===== src/rtl/tb4004_pkg.sv =====
// Shared 4004 definitions: instruction-cycle phase codes and the step controller state set.
package tb4004_pkg;

  localparam logic [2:0] PH_A1 = 3'd0;
  localparam logic [2:0] PH_A2 = 3'd1;
  localparam logic [2:0] PH_A3 = 3'd2;
  localparam logic [2:0] PH_M1 = 3'd3;
  localparam logic [2:0] PH_M2 = 3'd4;
  localparam logic [2:0] PH_X1 = 3'd5;
  localparam logic [2:0] PH_X2 = 3'd6;
  localparam logic [2:0] PH_X3 = 3'd7;

  typedef enum logic [1:0] {
    ST_IDLE,
    ST_RUN,
    ST_DRAIN,
    ST_STEP
  } state_e;

  function automatic logic [2:0] next_phase(input logic [2:0] ph);
    return ph + 3'd1;
  endfunction

  function automatic logic is_cycle_end(input logic [2:0] ph);
    return ph == PH_X3;
  endfunction

endpackage


===== src/rtl/fall_edge_sync.sv =====
// Two-flop synchroniser plus edge register; emits a one-cycle pulse on a falling edge of in.
module fall_edge_sync (
  input  logic clk,
  input  logic rst,
  input  logic in,
  output logic pulse
);

  logic sync1_q;
  logic sync2_q;
  logic prev_q;
  logic vld_q;
  logic armed_q;

  // Detection is armed only after a genuine high input has been sampled, so a button
  // held down through reset cannot look like a 1->0 transition of the reset-high flops.
  always_ff @(posedge clk or posedge rst) begin
    if (rst) begin
      sync1_q <= 1'b1;
      sync2_q <= 1'b1;
      prev_q  <= 1'b1;
      vld_q   <= 1'b0;
      armed_q <= 1'b0;
    end else begin
      sync1_q <= in;
      sync2_q <= sync1_q;
      prev_q  <= sync2_q;
      vld_q   <= 1'b1;
      armed_q <= armed_q | (vld_q & sync1_q);
    end
  end

  assign pulse = armed_q & prev_q & ~sync2_q;

endmodule


===== src/rtl/cpu_step_ctrl.sv =====
// 4004 execution-clock controller: run/stop and single-step into ce pulses with phase tracking.
// Build option CPU_STEP_PHASE_EN: a step issues a single ce instead of a full instruction cycle.
module cpu_step_ctrl
  import tb4004_pkg::*;
#(
  parameter int unsigned DIV = 4
) (
  input  logic       clk,
  input  logic       rst,
  input  logic       run,
  input  logic       step_n,
  output logic       ce,
  output logic [2:0] phase,
  output logic       sync,
  output logic       busy
);

  localparam logic [15:0] LAST = 16'(DIV - 1);

  state_e      state_q, state_d;
  logic [15:0] cnt_q, cnt_d;
  logic        ce_q, ce_d;
  logic [2:0]  phase_q, phase_d;
  logic        sync_q, sync_d;
  logic        step_req;
  logic        step_done;
  logic        drain_done;
  logic        active;

  fall_edge_sync u_step_sync (
    .clk   (clk),
    .rst   (rst),
    .in    (step_n),
    .pulse (step_req)
  );

  assign drain_done = ce_q && is_cycle_end(phase_q);

`ifdef CPU_STEP_PHASE_EN
  assign step_done = ce_q;
`else
  assign step_done = drain_done;
`endif

  always_comb begin
    state_d = state_q;
    unique case (state_q)
      ST_IDLE: begin
        if (run) begin
          state_d = ST_RUN;
        end else if (step_req) begin
          state_d = ST_STEP;
        end
      end
      ST_RUN: begin
        if (!run) begin
          state_d = ST_DRAIN;
        end
      end
      ST_DRAIN: begin
        if (run) begin
          state_d = ST_RUN;
        end else if (drain_done) begin
          state_d = ST_IDLE;
        end
      end
      ST_STEP: begin
        if (run) begin
          state_d = ST_RUN;
        end else if (step_done) begin
          state_d = ST_IDLE;
        end
      end
      default: state_d = ST_IDLE;
    endcase
  end

  // Prescaler keeps counting across RUN/DRAIN/STEP hand-overs so ce cadence never slips;
  // it holds at zero in IDLE and clears on the edge that enters IDLE.
  always_comb begin
    active = (state_q != ST_IDLE) && (state_d != ST_IDLE);
    cnt_d  = '0;
    ce_d   = 1'b0;
    if (active) begin
      if (cnt_q == LAST) begin
        ce_d = 1'b1;
      end else begin
        cnt_d = cnt_q + 16'd1;
      end
    end
    phase_d = ce_q ? next_phase(phase_q) : phase_q;
    sync_d  = is_cycle_end(phase_d);
  end

  always_ff @(posedge clk or posedge rst) begin
    if (rst) begin
      state_q <= ST_IDLE;
      cnt_q   <= '0;
      ce_q    <= 1'b0;
      phase_q <= PH_A1;
      sync_q  <= 1'b0;
    end else begin
      state_q <= state_d;
      cnt_q   <= cnt_d;
      ce_q    <= ce_d;
      phase_q <= phase_d;
      sync_q  <= sync_d;
    end
  end

  assign ce    = ce_q;
  assign phase = phase_q;
  assign sync  = sync_q;
  assign busy  = (state_q != ST_IDLE);

endmodule


===== config.mk =====
export PLATFORM = ihp-sg13g2
export DESIGN_NAME = cpu_step_ctrl
export DESIGN_NICKNAME = d
export VERILOG_FILES = /design/src/rtl/tb4004_pkg.sv /design/src/rtl/fall_edge_sync.sv /design/src/rtl/cpu_step_ctrl.sv
export SDC_FILE = /design/constraint.sdc
export NUM_CORES = 1
export LEC_CHECK = 0
export BUFFER_PORTS_ARGS = -buffer_cell sg13g2_buf_2
export CORE_ASPECT_RATIO = 1.4
export CORE_MARGIN = 18
export CORE_UTILIZATION = 40
export DETAILED_ROUTE_END_ITERATION = 12
export GPL_ROUTABILITY_DRIVEN = 0
export SLEW_MARGIN = 20
export SYNTH_ARGS = -nofsm -noshare
export SYNTH_HDL_FRONTEND = slang
export SYNTH_SLANG_ARGS = --single-unit
export TNS_END_PERCENT = 50

===== constraint.sdc =====
create_clock -name clk -period 2.7 [get_ports clk]
set_input_delay 0 -clock clk [delete_from_list [all_inputs] [get_ports clk]]
set_output_delay 0 -clock clk [all_outputs]
set_load 0.02 [all_outputs]

==> out/qor.yml, run 1 <==
cts:
  tritoncts: "built"
  cts_max_path_buffers: 2
  cts_resized: 0
  cts_buffers: 5
  clk_latency_ns: 0.20
  clk_pin_slew_ns: 0.05
  htreeDepth: 2
  cts.sinks: 28
  root_buffer: "buf_4"
floorplanning:
  die_x_um: 104
  core_area_sq_um: 6140
  fp-row-count: 24
  ios: 10
  design.die.area_sq_um: 13600
  die_h_um: 131
  nWellTaps: 0
  start_util: 0.422
global_routing:
  overflow: 0
  grt_start_max_net_pins: 9
  grt_pass1_vias: 1047
  grt.total_usage: 0.0421
  antenna_found_initial: 0
  grt_pass1_wl_um: 6300
timing:
  slew_violations: 0
  fin_setup_tns_ns: 0
  max_freq_mhz: 834
  slew-limit-headroom: 0.899
  post-route-min-period_ns: 1.20
  layout_setup_ws_ns: 1.50
  fin_hold_ws_ns: 0.0734
  hold_violations: 0
  setup_violations: 0
  fanout_violations: 0
  rsz0062_at_grt: "no"
  period_share: 0.444
  finalClockSkew_ns: 0.00383
  tightest_slew_ns: 0.253
worst_setup_path:
  r2r_cells: 5
  cp_data_arrival_time_ns: 1.28
  cp.required_ns: 2.78
  start_kind: "flip-flop"
  critical_path_class: "reg -> reg"
  rr_endpoint: "cnt_q[14]$_DFF_PP0_"
  startpoint: "ce$_DFF_PP0_"
  r2r_slack_ns: 1.50
  cp-end-kind: "flip-flop"
  r2r_start: "ce$_DFF_PP0_"
  cp-endpoint: "cnt_q[14]$_DFF_PP0_"
  crit_path_max_fanout: 8
yosys:
  syn_inst: 135
  synth_comb_area_leader: "simple AND/OR/NAND/NOR gates"
  syn_area_per_cell_sq_um: 19.2
  synthSimpleGateAreaFrac: 0.171
  synth-compound-area-share: 0.138
  synth_xor_area_frac: 0.0336
  yosys.area.top_type_share: 0.530
  synth_top_cell_by_area: "dfrbpq_1"
  ys_ff_latch: 28
  synth.area.top_cells: "dfrbpq_1, a221oi_1, mux2_1"
  ys_seq_area_frac: 0.530
  ys.flop_type: "dfrbpq_1"
  ys_types: 27
  yosys.cell_count.top_type: "dfrbpq_1"
  synthesis.area_sq_um: 2590
  synth_common_cells: "dfrbpq_1, a221oi_1, a21oi_1"
  ys_warn_count: 1
  synth_nets: 139
  synthMuxAreaShare: 0.0491
routing:
  wl_um: 3930
  drtAntennaViolNets: 0
  wl_metal3_um: 1430
  wl_metal4_um: 157
  wl_metal2_um: 2340
  drc_errors: 0
  drtPass1Iterations: 4
  drt_iter0_drc: 88
  vias: 1111
  wl_per_cell_um: 24.9
  viasPerCell: 7.03
pwr:
  p_per_area_nw_per_um2: 352
  switchingPower_uw: 196
  leakage_nw: 223
  combPwrFrac: 0.139
  pwr-share-seq: 0.703
  swShare: 0.204
  total_power_uw: 964
  clkPwrFrac: 0.157
  internal-power_uw: 767
  peakVddDrop_mv: 2.54
layout:
  fin_util: 0.446
  syn_to_final_growth_pct: 5.75
  layout.nets: 164
  drive_above_1_share: 0.0949
  n_fill_cell: 372
  diodes: 0
flow_run:
  maxCapViolations: 0
run_status:
  outcome: "finished clean"
placed_design:
  dp_slack_ns: 1.54
  dp_hpwl_um: 2880
  io_buffers: 9
worst_hold_path:
  min_path_type: "in -> async"
-- final cells by class --
class / instances / area, sq um / share of cell area
multi-input cells: 89 / 1010 / 0.370
repair buffers: 26 / 223 / 0.0815
tie cells: 1 / 7.26 / 0.00265
clock buffers: 5 / 72.6 / 0.0265
inverters: 9 / 49.0 / 0.0179
flip-flops and latches: 28 / 1370 / 0.501
-- stage by stage --
step | std cells | cell area, sq um
final | 158 | 2740
after CTS | 158 | 2740
after global routing | 158 | 2740
after floorplan | 135 | 2590
after global placement | 151 | 2630
after detailed placement | 151 | 2630
-- kinds of logic (layout without fill, tap and decap cells) --
group	after synthesis	after routing
xor gates and xnor gates	6	6
and+or+nand+nor	44	44
other	1	1
buffers and inverters	17	40
DFF	28	28
muxes	7	7
AOI/OAI and AO/OA	32	32
-- power by group through the flow --
stage	Combinational [mW]	Sequential, mW	Clock (mW)
after floorplan	0.0778	0.693	0
after global placement	0.130	0.681	0
after detailed placement	0.133	0.684	0
after CTS	0.136	0.676	0.158
after global routing	0.150	0.684	0.172
final	0.134	0.678	0.152
-- worst min path at each step --
stage,startpoint,slack [ns],end
floorplan,step_n,0.05,u_step_sync.sync1_q$_DFF_PP1_
global placement,step_n,0.11,u_step_sync.sync1_q$_DFF_PP1_
detailed placement,step_n,0.11,u_step_sync.sync1_q$_DFF_PP1_
CTS,rst,0.07,u_step_sync.sync1_q$_DFF_PP1_
global route,rst,0.07,u_step_sync.sync1_q$_DFF_PP1_
finish,rst,0.07,u_step_sync.sync1_q$_DFF_PP1_
-- timing repair --
| item | in CTS | in global routing |
|---|---|---|
| endpoints found under the hold margin | 2 | 0 |
| setup buffers | 0 | 0 |
| hold buffers | 2 | 0 |
-- per-layer routing --
| metal | global-route usage | part of all wire |
|---|---|---|
| Metal2 | 0.118 | 0.60 |
| Metal4 | 0.00105 | 0.040 |
| Metal5 | 0 | 0 |
| Metal3 | 0.0569 | 0.36 |
-- worst max-delay path, stage by stage (launching register included) --
cell,delay [ns]
dfrbpq_1,0.25
and4_1,0.23
buf_1,0.17
buf_1,0.19
a221oi_1,0.10
mux2_1,0.14
-- layout by cell type, fill, tap and decap left out, drive strengths merged --
cell and count:
or2 1, xor2 2, o21ai 9, or4 1, nand3b 1, tiehi 1
and4 1, buf 29, a21oi 10, xnor2 4, nand3 4, and2 1
or3 5, nor2 6, dlygate4sd3 2, nor2b 1, nand4 4, dfrbpq 28
a221oi 11, mux2 7, nor4 8, nor3 3, and3 2, nand2 6
a21o 2, inv 9
-- sequential cells by signal, summed over array words and instances (netlist names) --
register / flops
u_step_sync.sync2_q: 1
cnt_q: 16
state_q: 2
ce: 1
u_step_sync.sync1_q: 1
u_step_sync.prev_q: 1
u_step_sync.armed_q: 1
sync: 1
phase: 3
u_step_sync.vld_q: 1
No activity file was read; power rests on OpenSTA's default activity.
==> inputs of run 2 (changes only) <==
- ABC_AREA: unset -> 1
- clock period: 2.7 -> 1.1 ns (I/O delays scaled with it)
==> out/qor.yml, run 2 <==
yosys:
  ys.flop_type: "dfrbpq_1"
  yosys.cell_count.top_type: "dfrbpq_1"
  syn_inst: 123  # -8.9%
  synth.area.top_cells: "dfrbpq_1, nor2_1, nor3_1"
  ys_types: 24  # -11%
  ys_ff_latch: 28  # unchanged
  synth_common_cells: "dfrbpq_1, nor2_1, inv_1"
  yosys.area.top_type_share: 0.631  # +0.101
  ys_seq_area_frac: 0.631  # +0.101
  synth_nets: 127  # -8.6%
  syn_area_per_cell_sq_um: 17.7  # -7.9%
  ys_warn_count: 1  # unchanged
  synth_top_cell_by_area: "dfrbpq_1"
  synthesis.area_sq_um: 2170  # -16%
timing:
  layout_setup_ws_ns: -0.163  # -1.66 ns
  finalClockSkew_ns: 0.00419  # +0.000359 ns
  setup_violations: 5  # +5
  slew_violations: 0  # unchanged
  max_freq_mhz: 792  # -5.0%
  fin_setup_tns_ns: -0.631  # -0.631 ns
  tightest_slew_ns: 0.229  # -0.0247 ns
  post-route-min-period_ns: 1.26  # +0.0636 ns
  fanout_violations: 0  # unchanged
  hold_violations: 0  # unchanged
  slew-limit-headroom: 0.909  # +0.00986
  rsz0062_at_grt: "yes"
  period_share: 1.15  # +0.704
layout:
  syn_to_final_growth_pct: 22.6
  largest_reg_flops: 16  # unchanged
  largest_register: "cnt_q"
  final_cells: 172  # +8.9%
  seq_area_sq_um: 1380  # +0.53%
  diodes: 0  # unchanged
  layout_commonest_cell: "buf_1"
  layout_common_cells: "buf_1, dfrbpq_1, nor2_1, inv_1, buf_2"
  n_fill_cell: 309  # -17%
  drive_above_1_share: 0.227  # +0.132
  layout.nets: 175  # +6.7%
  multi_input_area_sq_um: 702  # -31%
floorplanning:
  die_x_um: 98.3  # -5.5%
  die_h_um: 123  # -6.1%
  start_util: 0.422  # +0.000438
  design.die.area_sq_um: 12100  # -11%
  fp-row-count: 22  # -8.3%
  core_area_sq_um: 5150  # -16%
  ios: 10  # unchanged
  nWellTaps: 0  # unchanged
routing:
  drtPass1Iterations: 4  # unchanged
  viasPerCell: 5.33  # -24%
  drc_errors: 0  # unchanged
  wl_per_cell_um: 17.7  # -29%
  drt_iter0_drc: 44  # -50%
  vias: 917  # -17%
  drtAntennaViolNets: 0  # unchanged
  wl_um: 3040  # -23%
cts:
  clk_latency_ns: 0.20  # about the same
  clk_pin_slew_ns: 0.05  # about the same
  tritoncts: "built"
  cts.sinks: 28  # unchanged
  cts_buffers: 5  # unchanged
  cts_max_path_buffers: 2  # unchanged
  htreeDepth: 2  # unchanged
  root_buffer: "buf_4"
flow_run:
  maxCapViolations: 0  # unchanged
worst_setup_path:
  cp_data_arrival_time_ns: 1.35  # +0.07 ns
  start_kind: "flip-flop"
  crit_path_max_fanout: 4  # -4
  startpoint: "cnt_q[1]$_DFF_PP0_"
  r2r_start: "cnt_q[1]$_DFF_PP0_"
  cp.required_ns: 1.18  # -1.60 ns
  critical_path_class: "reg -> reg"
  cp-end-kind: "flip-flop"
placed_design:
  io_buffers: 9  # unchanged
  dp_hpwl_um: 2230  # -23%
  numPlacedInstances: 159  # +5.3%
  dp_slack_ns: -0.155  # -1.70 ns
global_routing:
  grt_pass1_vias: 921  # -12%
  overflow: 0  # unchanged
  grt.total_usage: 0.0398  # -0.00229
  antenna_found_initial: 0  # unchanged
  grt_pass1_wl_um: 5130  # -19%
  grt_start_max_net_pins: 9  # unchanged
worst_hold_path:
  min_path_type: "in -> async"
pwr:
  total_power_mw: 2.37  # +150%
  leakage_nw: 166  # -26%
  peakVddDrop_mv: 3.20  # +26%
  p_per_area_nw_per_um2: 888  # +150%
run_status:
  outcome: "finished with violations"
  violations: "negative setup slack"
run 2: cell count changes after synthesis, sizes merged, moves of 4 or more:
cell	change
a21oi	-8
a221oi	-11
buf	-7
inv	+13
mux2	-7
nor2	+17
nor2b	+4
nor3	+13
nor4	-6
o21ai	-6
or3	-5
run 2: cell families after synthesis:
family          share of synthesized area
other cells                       0.00334
simple gates                        0.255
compound gates                     0.0317
xor+xnor                           0.0200
buf+inv                            0.0593
flops                               0.631
run 2: metrics by stage:
stage / util / hold WS (ns) / cell area (sq um)
floorplan: - / 0.0508 / 2190
global placement: 0.477 / 0.108 / 2450
detailed placement: 0.477 / 0.112 / 2450
CTS: 0.505 / 0.0799 / 2600
global route: 0.518 / 0.0759 / 2670
finish: 0.518 / 0.0832 / 2670
run 2: area by class of cell:
class                           count  area share
Clock buffer                        8      0.0354
Tie cell                            1     0.00272
Timing Repair Buffer               42       0.134
Multi-Input combinational cell     71       0.263
Sequential cell                    28       0.517
Inverter                           22      0.0470
run 2: layer usage:
metal	up-vias	share of wire	wire [um]	track usage
Metal3	12	0.36	1110	0.0522
Metal5	-	0	0	0
Metal4	0	0.023	69	0
Metal1	517	-	-	-
Metal2	388	0.61	1860	0.114
run 2: final timing paths:
path                       cells past startpoint                       endpoint  slack (ns)
max                                            9            cnt_q[14]$_DFF_PP0_       -0.16
min                                            2             phase[1]$_DFF_PP0_        0.08
max reg2reg                                    9            cnt_q[14]$_DFF_PP0_       -0.16
min reg2reg                                    0  u_step_sync.sync2_q$_DFF_PP1_        0.22
max in group asynchronous                      3             cnt_q[2]$_DFF_PP0_        0.72
min in group clk                               0  u_step_sync.sync2_q$_DFF_PP1_        0.22
run 2: report_power, final:
part / internal (mW) / switching [mW] / total, mW
logic: 0.164 / 0.197 / 0.361
clock network: 0.199 / 0.207 / 0.406
registers: 1.56 / 0.0451 / 1.60
total: 1.92 / 0.449 / 2.37
run 2: worst max-delay path: stages, from the launching register on:
cell	delay, ns
dfrbpq_2	0.19
nand2_2	0.06
nor3_2	0.08
nand4_1	0.15
nor3_2	0.10
nand4_1	0.16
nor3_2	0.19
buf_1	0.11
o21ai_1	0.06
nor2b_1	0.05
run 2: repair_timing:
action,4_1_cts,5_1_grt
gates cloned,0,0
hold buffers,2,0
pin swaps,1,5
gates resized for setup,5,13
hold endpoints to repair,3,0
setup endpoints to repair,6,17
setup buffers,1,3
==> inputs of run 3 (changes only) <==
- PLACE_DENSITY: unset -> 0.57
==> out/qor.yml, run 3 (synthesized netlist as in run 2, its figures left out) <==
layout:
  fin_util: 0.523  # +0.00528
  layout_commonest_cell: "buf_1"
  drive_above_1_share: 0.234  # +0.00754
  final_cells: 175  # +1.7%
  largest_reg_flops: 16  # unchanged
  largest_register: "cnt_q"
  layout.nets: 178  # +1.7%
  seq_area_sq_um: 1380  # -0.13%
  multi_input_area_sq_um: 715  # +1.8%
  syn_to_final_growth_pct: 23.9
  diodes: 0  # unchanged
  n_fill_cell: 293  # -5.2%
  layout_common_cells: "buf_1, dfrbpq_1, nor2_1, inv_1, buf_2"
  final_area_sq_um: 2690  # +1.0%
placed_design:
  placed_area_sq_um: 2460  # about the same
  io_buffers: 9  # unchanged
  dp_hpwl_um: 2300  # +3.5%
  numPlacedInstances: 159  # unchanged
global_routing:
  grt.total_usage: 0.0394  # -0.000433
  overflow: 0  # unchanged
  grt_pass1_wl_um: 5220  # +1.8%
  grt_pass1_vias: 933  # +1.3%
  antenna_found_initial: 0  # unchanged
  grt_start_max_net_pins: 9  # unchanged
cts:
  cts_max_path_buffers: 2  # unchanged
  tritoncts: "built"
  clk_latency_ns: 0.20  # about the same
  cts.sinks: 28  # unchanged
  cts_buffers: 5  # unchanged
  clk_pin_slew_ns: 0.05  # about the same
  htreeDepth: 2  # unchanged
  root_buffer: "buf_4"
timing:
  finalClockSkew_ns: 0.00494  # +0.000756 ns
  fanout_violations: 0  # unchanged
  fin_setup_tns_ns: -0.482  # +0.149 ns
  tightest_slew_ns: 0.227  # -0.00108 ns
  hold_violations: 0  # unchanged
  slew_violations: 0  # unchanged
  period_share: 1.13  # -0.0138
  rsz0062_at_grt: "yes"
  max_freq_mhz: 801  # +1.2%
  slew-limit-headroom: 0.909  # about the same
  setup_violations: 6  # +1
  layout_setup_ws_ns: -0.148  # +0.0151 ns
  post-route-min-period_ns: 1.25  # -0.0151 ns
floorplanning:
  ios: 10  # unchanged
  die_h_um: 123  # unchanged
  nWellTaps: 0  # unchanged
  design.die.area_sq_um: 12100  # unchanged
  core_area_sq_um: 5150  # unchanged
  start_util: 0.422  # unchanged
  die_x_um: 98.3  # unchanged
  fp-row-count: 22  # unchanged
pwr:
  p_per_area_nw_per_um2: 879  # -1.0%
  peakVddDrop_mv: 3.83  # +20%
  total_power_mw: 2.37  # about the same
  leakage_nw: 165  # -0.45%
worst_setup_path:
  cp_data_arrival_time_ns: 1.33  # -0.02 ns
  cp.required_ns: 1.18  # about the same
  start_kind: "flip-flop"
  startpoint: "cnt_q[2]$_DFF_PP0_"
  r2r_start: "cnt_q[2]$_DFF_PP0_"
  r2r_cells: 9  # unchanged
  cp-end-kind: "flip-flop"
  crit_path_max_fanout: 4  # unchanged
  critical_path_class: "reg -> reg"
flow_run:
  maxCapViolations: 0  # unchanged
worst_hold_path:
  min_path_type: "in -> async"
routing:
  viasPerCell: 5.30  # -0.54%
  vias: 928  # +1.2%
  drtAntennaViolNets: 0  # unchanged
  drt_iter0_drc: 83  # +89%
  wl_um: 3140  # +3.2%
  drtPass1Iterations: 4  # unchanged
  drc_errors: 0  # unchanged
  wl_per_cell_um: 17.9  # +1.4%
run_status:
  outcome: "finished with violations"
  violations: "negative setup slack"
## run 3: cell types whose count changed in the layout (fill, tap and decap cells not counted), sizes merged
| cell | delta |
|---|---|
| buf | +3 |
## run 3: final cells by class
| type | instances | area share |
|---|---|---|
| Multi-Input combinational cell | 71 | 0.265 |
| Sequential cell | 28 | 0.511 |
| Tie cell | 1 | 0.00270 |
| Inverter | 22 | 0.0465 |
| Timing Repair Buffer | 45 | 0.139 |
| Clock buffer | 8 | 0.0350 |
## run 3: power breakdown
group	internal, mW	switching (mW)	total, mW
combinational	0.164	0.204	0.369
clock	0.199	0.204	0.403
sequential	1.55	0.0426	1.60
## run 3: path summary, 6_finish.rpt
kind                                                      end  slack [ns]
worst max-delay path                      cnt_q[14]$_DFF_PP0_       -0.15
worst min-delay path                       cnt_q[9]$_DFF_PP0_        0.16
worst max register to register            cnt_q[14]$_DFF_PP0_       -0.15
worst min register to register  u_step_sync.sync2_q$_DFF_PP1_        0.21
max in group asynchronous                      sync$_DFF_PP0_        0.64
min in group clk                u_step_sync.sync2_q$_DFF_PP1_        0.21
## run 3: critical path, stage by stage (launching register included)
cell and delay, ns:
dfrbpq_1 0.19, inv_2 0.04, nor3_2 0.10, nand4_1 0.16, nor3_2 0.11, nand4_1 0.16, nor3_2 0.16, buf_1 0.11
o21ai_1 0.05, nor2b_1 0.05
## run 3: layer usage
layer   vias to the layer above  GRT usage  routed length [um]
Metal5                        -          0                   0
Metal4                        0          0                  26
Metal3                        8     0.0596                1300
Metal2                      403      0.102                1810
Metal1                      517          -                   -
## run 3: what timing repair did
item	4_1_cts	5_1_grt
pin swaps	0	1
hold buffers	2	0
endpoints found under the setup margin	6	16
hold endpoints to repair	3	0
setup buffers	3	4
resized for setup	6	12
## run 3: stage by stage
step | hold WS [ns] | worst slack [ns]
after floorplan | 0.0508 | -0.189
after global placement | 0.112 | -0.0966
after detailed placement | 0.112 | -0.156
after CTS | 0.176 | -0.151
after global routing | 0.198 | -0.293
final | 0.164 | -0.148
